**config.mk**
```make
export PLATFORM = asap7
export DESIGN_NAME = counter_updown_param
export DESIGN_NICKNAME = d
export VERILOG_FILES = /design/src/rtl/counter_updown_param.sv
export SDC_FILE = /design/constraint.sdc
export NUM_CORES = 1
export LEC_CHECK = 0
export BUFFER_PORTS_ARGS = -buffer_cell BUFx4_ASAP7_75t_R
export CAP_MARGIN = 20
export CORE_ASPECT_RATIO = 0.9
export CORE_MARGIN = 1
export CORE_UTILIZATION = 35
export CORNER = BC
export DETAILED_ROUTE_END_ITERATION = 10
export PLACE_DENSITY_LB_ADDON = 0.08
export REMOVE_ABC_BUFFERS = 1
export SLEW_MARGIN = 30
export SYNTH_ARGS = -nofsm -noshare
export SYNTH_HDL_FRONTEND = slang
export SYNTH_SLANG_ARGS = --single-unit
```
**constraint.sdc**
```tcl
# times in ps, capacitances in fF
create_clock -name clk -period 130 [get_ports clk]
set_input_delay 6.5 -clock clk [delete_from_list [all_inputs] [get_ports clk]]
set_output_delay 6.5 -clock clk [all_outputs]
set_load 1 [all_outputs]
```
**src/rtl/counter_updown_param.sv**
```systemverilog
`default_nettype none
// ============================================================================
// Module   : counter_updown_param
// Brief    : Parametrised up/down counter with load, wrap/saturate, zero/max
//            flags and a registered terminal-count pulse. Optional macro
//            AUTO_RELOAD_EN: a down step at zero reloads the last latched value.
// Revision : 1.0 - initial release
// ============================================================================
module counter_updown_param #(
  parameter int unsigned WIDTH   = 4,
  parameter int unsigned WRAP    = 1,
  parameter int unsigned RST_VAL = 0
) (
  input  logic             clk,
  input  logic             rst_n,
  input  logic [WIDTH-1:0] IN,
  input  logic             latch,
  input  logic             inc,
  input  logic             dec,
  output logic [WIDTH-1:0] counter,
  output logic             zero,
  output logic             max,
  output logic             tc
);

  localparam logic [WIDTH-1:0] c_MAX  = {WIDTH{1'b1}};
  localparam logic [WIDTH-1:0] c_ZERO = {WIDTH{1'b0}};
  localparam logic [WIDTH-1:0] c_ONE  = {{(WIDTH-1){1'b0}}, 1'b1};
  localparam logic [WIDTH-1:0] c_RST  = RST_VAL[WIDTH-1:0];
  localparam logic             c_WRAP = (WRAP != 0);

  logic [WIDTH-1:0] r_count;
  logic             r_tc;
  logic [WIDTH-1:0] w_next_count;
  logic             w_next_tc;

`ifdef AUTO_RELOAD_EN
  logic [WIDTH-1:0] r_reload;

  always_ff @(posedge clk) begin
    if (!rst_n) begin
      r_reload <= c_RST;
    end else if (latch) begin
      r_reload <= IN;
    end
  end
`endif

  always_comb begin
    w_next_count = r_count;
    w_next_tc    = 1'b0;
    if (latch) begin
      w_next_count = IN;
    end else if (dec && !inc) begin
      if (r_count == c_ZERO) begin
`ifdef AUTO_RELOAD_EN
        w_next_count = r_reload;
        w_next_tc    = 1'b1;
`else
        if (c_WRAP) begin
          w_next_count = c_MAX;
          w_next_tc    = 1'b1;
        end
`endif
      end else begin
        // Reaching zero from one is a terminal count in both modes.
        w_next_count = r_count - c_ONE;
        w_next_tc    = (r_count == c_ONE);
      end
    end else if (inc && !dec) begin
      if (r_count == c_MAX) begin
        if (c_WRAP) begin
          w_next_count = c_ZERO;
          w_next_tc    = 1'b1;
        end
      end else begin
        w_next_count = r_count + c_ONE;
        w_next_tc    = (r_count == (c_MAX - c_ONE));
      end
    end
  end

  always_ff @(posedge clk) begin
    if (!rst_n) begin
      r_count <= c_RST;
      r_tc    <= 1'b0;
    end else begin
      r_count <= w_next_count;
      r_tc    <= w_next_tc;
    end
  end

  assign counter = r_count;
  assign zero    = (r_count == c_ZERO);
  assign max     = (r_count == c_MAX);
  assign tc      = r_tc;

endmodule
`default_nettype wire
```
Yosys cells after proc, flatten, opt, wreduce, memory -nomap -nowiden

Index checks and enable logic that the tools add are counted.
Widths: inputs -> output; s select.

Register bits after elaboration: 5
Input bits: 9
Output and inout port bits: 7

Add/sub/neg operators: 2
Equality and inequality tests: 3
Muxes and demuxes: 9
Bitwise operators: 1
Reductions and logical operators: 7

Operators by type and width:

| operator            | number |
|---|---|
| $mux 4              | 5 |
| $eq 4x4->1 const B  | 2 |
| $add 4x1->4 const B | 1 |
| $eq 4x1->1 const B  | 1 |
| $logic_not 4->1     | 1 |
| $mux 1              | 4 |
| $sub 4x1->4 const B | 1 |
| $reduce_bool 3->1   | 1 |
| $logic_and 1x1->1   | 2 |
| $logic_not 1->1     | 2 |
| $reduce_or 2->1     | 1 |
| $not 1->1           | 1 |

Depth between registers and ports, before layout

Gate-level depths: netlist of the first run.

Word-level depth: 5
Mapped depth: 5

Least setup slack after synthesis of the first run

OpenSTA, ideal clock, no wires.

Kind: flip-flop to flip-flop
From: reg r_count[0], in the netlist counter[0]
To: reg r_count[1], in the netlist counter[1]
Arrival: 125.3 ps
Slack: -10.5 ps
Stages on the path, launching flop included: 5
Buffers on the path: 0
Cells stage by stage: DFFHQNx1 > INVx3 > AND3x1 > OA211x2 > OA31x2

Word-level cells in the longest chain between the ends: 5
Elaborated cells on any way between the ends: 9
Classes of those cells: add/sub: 2; eq/ne: 1; mux: 5; reduce/logical: 1

Ends and longest elaborated chain:

| element                                          | RTL line | RTL |
|---|---|---|
| start, declared                                  | 32       | `logic [WIDTH-1:0] r_count;` |
| start signal, assigned                           | 85       | `r_count <= c_RST;` |
| start signal, assigned                           | 88       | `r_count <= w_next_count;` |
| $add 4x1->4 / $eq 4x4->1 (equally long branches) | 77, 71   |  |
| $mux 4                                           | 71       | `if (r_count == c_MAX) begin` |
| $mux 4                                           | 70       | `end else if (inc && !dec) begin` |
| $mux 4 *                                         | 54       | `end else if (dec && !inc) begin` |
| $mux 4 *                                         | 52       | `if (latch) begin` |

Mark *: on every way between the ends. The rest lies on a longest branch, timed or not. The select of a mux whose other input is x is not followed.
A chain may end at the register's enable or synchronous reset.

Final worst setup path of the first run

From: reg r_count[0], in the netlist counter[0]
To: reg r_count[3], in the netlist counter[3]

The elaborated chain is that of the path after synthesis.

==> results of run 1 <==
==> cell usage after synthesis, types with 2 or more instances <==
cell type  instances  area, um^2
OA21x2             2       0.204
AND2x2             2       0.175
INVx1              9       0.394
OR2x2              2       0.175
INVx2              2       0.117
OR3x1              2       0.175
AND4x2             2       0.233
NOR2x1             2       0.175
OA211x2            6       0.700
AND5x1             2       0.233
DFFHQNx1           5        1.46
AND4x1             2       0.204
AND3x1             2       0.175
NOR3x1             2       0.321
==> state kept, by name, indices dropped and copies added, names as in the netlist <==
signal and count:
counter 4, tc 1
==> layout make-up <==
cell class | count | area [um^2] | share of cell area (%)
Inverter | 12 | 0.598 | 5.85
Timing Repair Buffer | 28 | 2.95 | 28.8
Clock buffer | 4 | 0.292 | 2.85
Sequential cell | 5 | 1.49 | 14.6
Multi-Input combinational cell | 36 | 4.08 | 39.9
Tap cell | 28 | 0.816 | 7.99
==> cell families (layout without fill, tap and decap cells) <==
logic type,after synthesis,in the layout
and+or+nand+nor,22,22
buffers and inverters,14,44
AOI/OAI and AO/OA,12,12
xor gates and xnor gates,2,2
DFF,5,5
==> path summary, 6_finish.rpt <==
kind | start | endpoint | slack (ps) | depth (start not counted)
worst max register to register | counter[0] | counter[3] | -10 | 5
worst min-delay path | rst_n | counter[1] | 7 | 2
worst max-delay path | counter[0] | counter[3] | -10 | 5
worst min register to register | counter[1] | tc | 77 | 3
==> repair_timing <==
action                     4_1_cts  5_1_grt
setup buffers                    4        0
hold buffers                     0        0
setup endpoints to repair        4        6
pin swaps                        2        1
gates resized for setup          8        4
==> power groups by stage <==
stage	Clock [W]	Sequential, W	Combinational, W
2_1_floorplan	0	0.0000743	0.0000413
4_1_cts	0.0000668	0.0000692	0.0000943
3_3_place_gp	0	0.0000727	0.0000821
3_5_place_dp	0	0.0000728	0.0000821
5_1_grt	0.0000696	0.0000697	0.000100
6_report	0.0000656	0.0000695	0.0000966
==> per-stage QoR <==
step / cells / util [%] / power (W) / setup slack, ps / hold WS [ps]
floorplan: 53 / - / 0.000116 / -14.5 / 11.5
global placement: 105 / 55.3 / 0.000155 / -7.18 / 35.0
detailed placement: 105 / 55.3 / 0.000155 / -6.37 / 35.4
CTS: 113 / 60.3 / 0.000230 / -8.65 / 6.47
global route: 113 / 61.1 / 0.000239 / -11.4 / 6.72
finish: 113 / 61.1 / 0.000232 / -10.2 / 6.76
==> metal layers <==
layer	global-route usage, %	vias to the layer above	part of all wire (%)
M7	0	-	0
M6	0	0	0
M5	2.39	0	7.2
M4	3.00	11	8.7
M3	8.17	28	41
M2	10.1	322	42
M1	-	258	-
==> summary.md, run 1 <==
| Metric | Value |
|---|---|
| XOR/XNOR share of the synthesized area | `5.05%` |
| Initial core utilization | `38.0%` |
| First-pass GRT wire length | `232 um` |
| Crit path required time | `153 ps` |
| DRC | `0` |
| Final net count | `95` |
| Leak pwr | `7.32 nW` |
| Critical path's top delay family | `compound AO/OA/AOI/OAI gates` |
| Final clock skew | `1.00 ps` |
| RSZ-0062 raised after global routing | `yes` |
| WL/cell | `1.22 um` |
| Core area | `16.7 um^2` |
| Status | `complete, but fails checks` |
| Netlist cell types | `27` |
| Die Ht | `6.04 um` |
| Mapped Cells | `55` |
| FF+latch count, synth | `5` |
| FILL cells | `96` |
| TritonCTS clock tree | `done` |
| Commonest non-fill, non-tap cell in the layout | `BUFx4` |
| Total GRT Usage | `4.78%` |
| Fmax | `7130 MHz` |
| Area share of fa/ha/maj cells after synthesis | `0%` |
| Site row count | `14` |
| Worst relative slew slack | `87.5%` |
| Crit Path Max Fanout | `4` |
| Worst skew pair latency | `26 ps` |
| Final HPWL DP | `110 um` |
| M4 WL post-DR | `12 um` |
| Vias in the first global route | `577` |
| Worst setup path category | `flip-flop to flip-flop` |
| Largest net degree at the start of global routing | `10` |
| Arrival @ worst endpoint | `163 ps` |
| Die area | `39.2 um^2` |
| Slew @ Worst Pin | `40.0 ps` |
| Clock root buffer master | `BUFx2` |
| Max-cap violations | `0` |
| Hold crit path type | `primary input to flip-flop` |
| Total number of vias | `619` |
| Remaining antenna violation count after routing | `0` |
| Setup TNS | `-34.9 ps` |
| Fin crit share | `108%` |
| Compound-Gate Fraction of Synth Area | `22.7%` |
| Post-layout worst setup margin | `-10.2 ps` |
| Synthesized area | `6.36 um^2` |
| Port Buffer Count | `15` |
| Crit-path cells | `BUFx4f, INVx3, OA211x2, OA21x2, OR3x2` |
| N_diodes | `0` |
| Post-route cell area | `10.2 um^2` |
| Dpl cell area | `9.26 um^2` |
| Failing checks | `setup timing` |
| Switch share | `28.4%` |
| Area delta synth->final | `60.8%` |
| H-tree lvl count | `1` |
| Hold Vio Cnt, Final | `0` |
| Final setup fails | `4` |
| Setup crit end kind | `flip-flop` |
| Clock power frac | `28.3%` |
| Final WL | `138 um` |
| GP Congestion | `0.487` |
| Die span in x | `6.49 um` |
| Net Switching | `0.0000659 W` |
| Initial DRC count | `8` |
| Syn Area/Cell | `0.116 um^2` |
| Min cycle time layout | `140 ps` |
| Largest stage delay on the critical path | `44 ps` |
| WL M3 | `57 um` |
| Warnings, synthesis | `1` |
| P per Cell Area | `22,700 mW/mm^2` |
| Seq pwr share | `30.0%` |
| Commonest cells after routing, fill and taps aside | `BUFx4, INVx1, BUFx3` |
| Reg clk slew, reported paths | `9 ps` |
| Top_reg_cell synth | `DFFHQNx1` |
| Asr flop ratio synth | `0%` |
| Max stage delay cell, worst path | `DFFHQNx2` |
| Combinational cell fraction of total power | `41.7%` |
| Sequential area share after synthesis | `22.9%` |
| Internal | `0.000166 W` |
| Vias/cell | `5.48` |
| Buffers & Inverters on Critical Path | `2` |
| Wl on M2 | `58 um` |
| Pre-antenna DRT Iters | `2` |
| CTS Sinks | `5` |
| Simple-gate share of the synthesized area | `36.5%` |
| VDD IR max | `0.00838 V` |
| Share of cells above drive strength 1 | `65.9%` |
| I/O pins | `16` |
| Largest family of logic cells by synthesized area | `simple AND/OR/NAND/NOR gates` |
| Maximum clock path buffer count | `2` |
| Startpoint types | `flip-flop` |
| Cts bufs inserted | `3` |
| Grt ovf | `0` |
| Slew Viols, Final | `0` |
Note: power is estimated with default switching activity, not from simulation.
==> run 2: changes to the inputs <==
Settings changed: CORE_ASPECT_RATIO 0.9 to unset.
==> run 2 against run 1 <==
The run still ends with setup timing unresolved. Setup slack improved by 4.2 ps. Core utilization fell by 1.9 points. Clock power rose by 2%. Cell count did not move. Sequential share of layout area rose by 0.33 points. Power fell by 1.6%. Design area fell by 1.3%. Critical endpoint unchanged. Largest cell class unchanged.
==> summary.md, run 2 (synthesized netlist as in run 1, its figures left out) <==
| Metric | Value |
|---|---|
| Status | `complete, but fails checks (unchanged)` |
| Failing checks | `setup timing (unchanged)` |
| Site row count | `15 (was 14)` |
| Pre-antenna DRT Iters | `2 (unchanged)` |
| Total GRT Usage | `5.11% (was 4.78%)` |
| Worst relative slew slack | `90.5% (was 87.5%)` |
| Commonest non-fill, non-tap cell in the layout | `BUFx4 (unchanged)` |
| RSZ-0062 raised after global routing | `yes (unchanged)` |
| Final Non-Filler Cells | `113 (unchanged)` |
| WL/cell | `1.27 um (was 1.22 um)` |
| M2 Usage GRT | `10.3% (was 10.1%)` |
| M4 usage | `2.78% (was 3.00%)` |
| Startpoint types | `flip-flop (unchanged)` |
| Setup crit end kind | `flip-flop (unchanged)` |
| Final HPWL DP | `108 um (was 110 um)` |
| P per Cell Area | `22,600 mW/mm^2 (was 22,700 mW/mm^2)` |
| Post-layout util | `59.1% (was 61.1%)` |
| Leak pwr | `6.97 nW (was 7.32 nW)` |
| M3 GRT Util | `9.13% (was 8.17%)` |
| Reg-to-reg slack, setup | `-6 ps (was -10 ps)` |
| Fin crit share | `105% (was 108%)` |
| Die span in x | `6.26 um (was 6.49 um)` |
| Worst Setup SP | `counter[1] (was counter[0])` |
| Die area | `39.2 um^2 (about the same)` |
| Maximum clock path buffer count | `2 (unchanged)` |
| Largest net degree at the start of global routing | `10 (unchanged)` |
| Final clock skew | `1.72 ps (was 1.00 ps)` |
| Reg clk slew, reported paths | `9 ps (about the same)` |
| Placed cells | `104 (was 105)` |
| Final net count | `93 (was 95)` |
| Worst setup path endpoint | `counter[3] (unchanged)` |
| Max-cap violations | `0 (unchanged)` |
| Slew @ Worst Pin | `30.4 ps (was 40.0 ps)` |
| Worst reg2reg path startpoint | `counter[1] (was counter[0])` |
| Final WL | `143 um (was 138 um)` |
| Slew Viols, Final | `0 (unchanged)` |
| Seq pwr share | `31.6% (was 30.0%)` |
| Remaining antenna violation count after routing | `0 (unchanged)` |
| Worst skew pair latency | `27 ps (was 26 ps)` |
| CTS Sinks | `5 (unchanged)` |
| Crit path required time | `152 ps (was 153 ps)` |
| Total number of vias | `583 (was 619)` |
| Core area | `17.1 um^2 (was 16.7 um^2)` |
| Vias in the first global route | `556 (was 577)` |
| I/O pins | `16 (unchanged)` |
| Net Switching | `0.0000661 W (was 0.0000659 W)` |
| Initial DRC count | `1 (was 8)` |
| Min cycle time layout | `136 ps (was 140 ps)` |
| Worst setup path category | `flip-flop to flip-flop (unchanged)` |
| Combinational cell fraction of total power | `39.2% (was 41.7%)` |
| Hold Vio Cnt, Final | `0 (unchanged)` |
| Reg2reg end | `counter[3] (unchanged)` |
| Clock power frac | `29.2% (was 28.3%)` |
| VDD IR max | `0.00667 V (was 0.00838 V)` |
| Reg2reg path depth | `5 (unchanged)` |
| First-pass GRT wire length | `230 um (was 232 um)` |
| Port Buffer Count | `15 (unchanged)` |
| Hold crit path type | `primary input to flip-flop (unchanged)` |
| Cts bufs inserted | `3 (unchanged)` |
| TritonCTS clock tree | `done (unchanged)` |
| Vias/cell | `5.16 (was 5.48)` |
| Area delta synth->final | `58.7% (was 60.8%)` |
| Share of cells above drive strength 1 | `67.5% (was 65.9%)` |
| H-tree lvl count | `1 (unchanged)` |
| Grt ovf | `0 (unchanged)` |
| Post-Place Worst Slack | `-13.5 ps (was -6.37 ps)` |
| GP Congestion | `0.467 (was 0.487)` |
| Arrival @ worst endpoint | `158 ps (was 163 ps)` |
| N_diodes | `0 (unchanged)` |
| Initial core utilization | `37.3% (was 38.0%)` |
| Final setup fails | `5 (was 4)` |
| Die Ht | `6.26 um (was 6.04 um)` |
| Crit Path Max Fanout | `8 (was 4)` |
| Most used routing layer | `M2 (unchanged)` |
| Setup TNS | `-26.7 ps (was -34.9 ps)` |
| Internal | `0.000162 W (was 0.000166 W)` |
| Fmax | `7360 MHz (was 7130 MHz)` |
| Post-layout worst setup margin | `-5.93 ps (was -10.2 ps)` |
| Commonest cells after routing, fill and taps aside | `BUFx4, BUFx3, INVx1 (was BUFx4, INVx1, BUFx3)` |
| Largest register FFs | `4 (unchanged)` |
| DRC | `0 (unchanged)` |
| Switch share | `29.0% (was 28.4%)` |
| Clock root buffer master | `BUFx2 (unchanged)` |
==> run 2: cell count changes in the layout (fill, tap and decap cells not counted), sizes merged <==
cell  change
BUF       -2
==> run 2: per-stage QoR <==
step                hold slack, ps  total power (W)  cell area, um^2
finish                        7.45         0.000228             10.1
global placement              35.1         0.000153             9.11
floorplan                     11.5         0.000116             6.12
global route                  6.62         0.000235             10.1
detailed placement            35.4         0.000153             9.11
CTS                           6.74         0.000226             9.91
==> run 2: area by class of cell <==
class	instances	area (um^2)
clock buffers	4	0.292
fillers	103	6.97
inverters	12	0.583
multi-input cells	36	4.26
flip-flops and latches	5	1.50
well taps	30	0.875
repair buffers	26	2.58
==> run 2: worst min path at each step <==
stage | from | end | cells past startpoint
after detailed placement | rst_n | counter[1] | 2
after floorplan | rst_n | counter[1] | 1
after CTS | rst_n | counter[1] | 2
after global routing | rst_n | counter[1] | 2
after global placement | rst_n | counter[1] | 2
final | rst_n | counter[1] | 2
==> run 2: metal layers <==
| metal | vias to the layer above | routed length (um) | part of all wire, % |
|---|---|---|---|
| M7 | - | 0 | 0 |
| M4 | 11 | 11 | 7.7 |
| M2 | 295 | 56 | 39 |
| M3 | 23 | 67 | 47 |
| M6 | 0 | 0 | 0 |
| M1 | 254 | - | - |
| M5 | 0 | 7 | 4.9 |
==> run 2: timing repair <==
| action | 4_1_cts | 5_1_grt |
|---|---|---|
| gates resized for setup | 6 | 0 |
| pin swaps | 6 | 2 |
| hold buffers | 0 | 0 |
| cloned | 0 | 0 |
| setup endpoints to repair | 5 | 6 |
| setup buffers | 3 | 2 |
==> run 2: power by group through the flow <==
stage	Sequential [W]	Combinational (W)	Clock, W
2_1_floorplan	0.0000743	0.0000413	0
3_3_place_gp	0.0000732	0.0000797	0
3_5_place_dp	0.0000733	0.0000795	0
4_1_cts	0.0000724	0.0000866	0.0000670
5_1_grt	0.0000725	0.0000927	0.0000695
6_report	0.0000721	0.0000894	0.0000666
==> run 2: worst max-delay path: stages, from the launching register on <==
cell and delay, ps:
DFFHQNx1 38, BUFx6f 16, NOR2x1 8, OA211x2 29
OA21x2 18, OR3x2 22
==> run 3: changes to the inputs <==
--- a/config.mk
+++ b/config.mk
@@ -8,8 +8,8 @@
 export BUFFER_PORTS_ARGS = -buffer_cell BUFx4_ASAP7_75t_R
 export CAP_MARGIN = 20
-export CORE_MARGIN = 1
-export CORE_UTILIZATION = 35
+export CORE_AREA = 1 1 5.1 5.3
 export CORNER = BC
 export DETAILED_ROUTE_END_ITERATION = 10
+export DIE_AREA = 0 0 6.1 6.3
 export PLACE_DENSITY_LB_ADDON = 0.08
 export REMOVE_ABC_BUFFERS = 1
==> constraint.sdc (replaced) <==
# times in ps, capacitances in fF
create_clock -name clk -period 130 [get_ports clk]
set_input_delay 32.5 -clock clk [delete_from_list [all_inputs] [get_ports clk]]
set_output_delay 32.5 -clock clk [all_outputs]
set_load 1 [all_outputs]
==> run 3 against run 2 <==
The flow still finishes with violations (setup timing). First-iteration DRC count grew to 7.0 times the previous value. Cell count is 3.5% higher. Global-route usage grew 0.24 points. Critical path depth shrank 2. Maximum frequency is 9.9% lower. Clock-buffer cell count stayed put. Via count rose by 3.1%. Design area increased by 5.3%. Sequential share of layout area shrank 1.0 points. Core utilization increased by 5.7 points. Highest routed layer unchanged.
==> summary.md, run 3 (synthesized netlist as in run 1, its figures left out) <==
| Metric | Value |
|---|---|
| GP Congestion | `0.475 (was 0.467)` |
| Cts hold-fix bufs | `0 (unchanged)` |
| Port Buffer Count | `15 (unchanged)` |
| I/O pins | `16 (unchanged)` |
| Largest stage delay on the critical path | `45 ps (was 38 ps)` |
| Post-Place Worst Slack | `-19.1 ps (was -13.5 ps)` |
| Min cycle time layout | `151 ps (was 136 ps)` |
| Final net count | `97 (was 93)` |
| Share of cells above drive strength 1 | `66.7% (was 67.5%)` |
| Reg clk slew, reported paths | `9 ps (about the same)` |
| Largest register FFs | `4 (unchanged)` |
| Commonest cells after routing, fill and taps aside | `BUFx4, BUFx3, INVx1, BUFx6f, OA211x2 (was BUFx4, BUFx3, INVx1)` |
| Worst relative slew slack | `91.0% (was 90.5%)` |
| H-tree lvl count | `1 (unchanged)` |
| Startpoint types | `flip-flop (unchanged)` |
| Failing checks | `setup timing (unchanged)` |
| Leak pwr | `7.72 nW (was 6.97 nW)` |
| Vias in the first global route | `633 (was 556)` |
| Setup crit end kind | `primary output (was flip-flop)` |
| Clock root buffer master | `BUFx2 (unchanged)` |
| Maximum clock path buffer count | `2 (unchanged)` |
| Crit path required time | `98 ps (was 152 ps)` |
| Initial DRC count | `7 (was 1)` |
| DRC | `0 (unchanged)` |
| Slew @ Worst Pin | `28.7 ps (was 30.4 ps)` |
| Final HPWL DP | `105 um (was 108 um)` |
| Site row count | `15 (unchanged)` |
| Die span in x | `6.10 um (was 6.26 um)` |
| VDD IR max | `0.00478 V (was 0.00667 V)` |
| N_diodes | `0 (unchanged)` |
| Die area | `38.4 um^2 (was 39.2 um^2)` |
| Max-cap violations | `0 (unchanged)` |
| Pre-antenna DRT Iters | `3 (was 2)` |
| Hold Vio Cnt, Final | `0 (unchanged)` |
| Cts bufs inserted | `3 (unchanged)` |
| Total GRT Usage | `5.35% (was 5.11%)` |
| First-pass GRT wire length | `255 um (was 230 um)` |
| Hold crit path type | `primary input to flip-flop (unchanged)` |
| Crit-path cells | `BUFx3, INVx2, BUFx4 (was BUFx6f, NOR2x1, OA211x2, OA21x2, OR3x2)` |
| Fmax | `6630 MHz (was 7360 MHz)` |
| Fin crit share | `116% (was 105%)` |
| Worst setup path category | `flip-flop to primary output (was flip-flop to flip-flop)` |
| FILL cells | `97 (was 103)` |
| Hold WS | `33.3 ps (was 7.45 ps)` |
| Final clock skew | `0.599 ps (was 1.72 ps)` |
| Core area | `16.4 um^2 (was 17.1 um^2)` |
| P per Cell Area | `22,400 mW/mm^2 (was 22,600 mW/mm^2)` |
| Largest net degree at the start of global routing | `9 (was 10)` |
| WL/cell | `1.30 um (was 1.27 um)` |
| Grt ovf | `0 (unchanged)` |
| Max stage delay cell, worst path | `DFFHQNx2 (was DFFHQNx1)` |
| Crit Path Max Fanout | `5 (was 8)` |
| Worst skew pair latency | `26 ps (was 27 ps)` |
| Total number of vias | `601 (was 583)` |
| Final WL | `152 um (was 143 um)` |
| Vias/cell | `5.14 (was 5.16)` |
| Initial core utilization | `38.8% (was 37.3%)` |
| Status | `complete, but fails checks (unchanged)` |
| TritonCTS clock tree | `done (unchanged)` |
| Slew Viols, Final | `0 (unchanged)` |
| Remaining antenna violation count after routing | `0 (unchanged)` |
| Area delta synth->final | `67.2% (was 58.7%)` |
| Final setup fails | `11 (was 5)` |
| CTS Sinks | `5 (unchanged)` |
| RSZ-0062 raised after global routing | `yes (unchanged)` |
| Arrival @ worst endpoint | `118 ps (was 158 ps)` |
| Die Ht | `6.30 um (was 6.26 um)` |
| Post-layout worst setup margin | `-20.9 ps (was -5.93 ps)` |
[run 3: cell count changes in the layout (fill, tap and decap cells not counted)]
cell	before	now
INVx2	2	3
INVx3	1	0
AND5x1	1	2
AND5x2	1	0
DFFHQNx2	3	1
BUFx4	13	10
BUFx6f	1	8
INVx1	9	8
INVx4	0	1
DFFHQNx1	2	4
[run 3: area by class of cell]
cell class                      instances  area, um^2  area share [%]
Inverter                               12       0.612            5.76
Timing Repair Buffer                   30        3.30            31.0
Multi-Input combinational cell         36        4.08            38.4
Tap cell                               30       0.875            8.23
Clock buffer                            4       0.292            2.74
Sequential cell                         5        1.47            13.9
[run 3: what timing repair did]
item	4_1_cts	5_1_grt
hold endpoints to repair	0	0
setup buffers	6	2
resized for setup	14	3
setup endpoints to repair	9	11
pin swaps	7	4
[run 3: metal layers]
layer | vias up | GRT usage [%] | routed length [um]
M1 | 262 | - | -
M2 | 297 | 9.50 | 52
M3 | 33 | 11.8 | 81
M4 | 9 | 1.26 | 11
M5 | 0 | 3.16 | 7
M6 | 0 | 0 | 0
M7 | - | 0 | 0
[run 3: per-stage QoR]
stage	total power, W	setup TNS [ps]	util [%]	cells	area [um^2]
final	0.000238	-130	64.8	117	10.6
after global routing	0.000245	-164	64.8	117	10.6
after CTS	0.000240	-166	64.9	117	10.6
after detailed placement	0.000157	-75.5	57.9	107	9.49
after global placement	0.000158	-73.3	57.9	107	9.49
after floorplan	0.000116	-31.3	-	53	6.12
[run 3: report_power, final]
part           internal (W)  switching [W]  total (W)
logic             0.0000655      0.0000387   0.000104
registers         0.0000647     0.00000400  0.0000687
clock network     0.0000403      0.0000250  0.0000654
total              0.000170      0.0000678   0.000238
[run 3: worst paths after layout]
kind                    from         end  slack [ps]  cells after the start
setup reg to reg  counter[2]  counter[3]         -16                      5
hold reg to reg   counter[1]          tc          83                      3
setup / recovery  counter[2]  counter[2]         -21                      3
hold / removal         rst_n  counter[1]          33                      2
[run 3: critical path, delay by kind of cell (launching register included)]
family,cells,cell delay (ps)
buffers and inverters,3,47
flip-flops,1,44
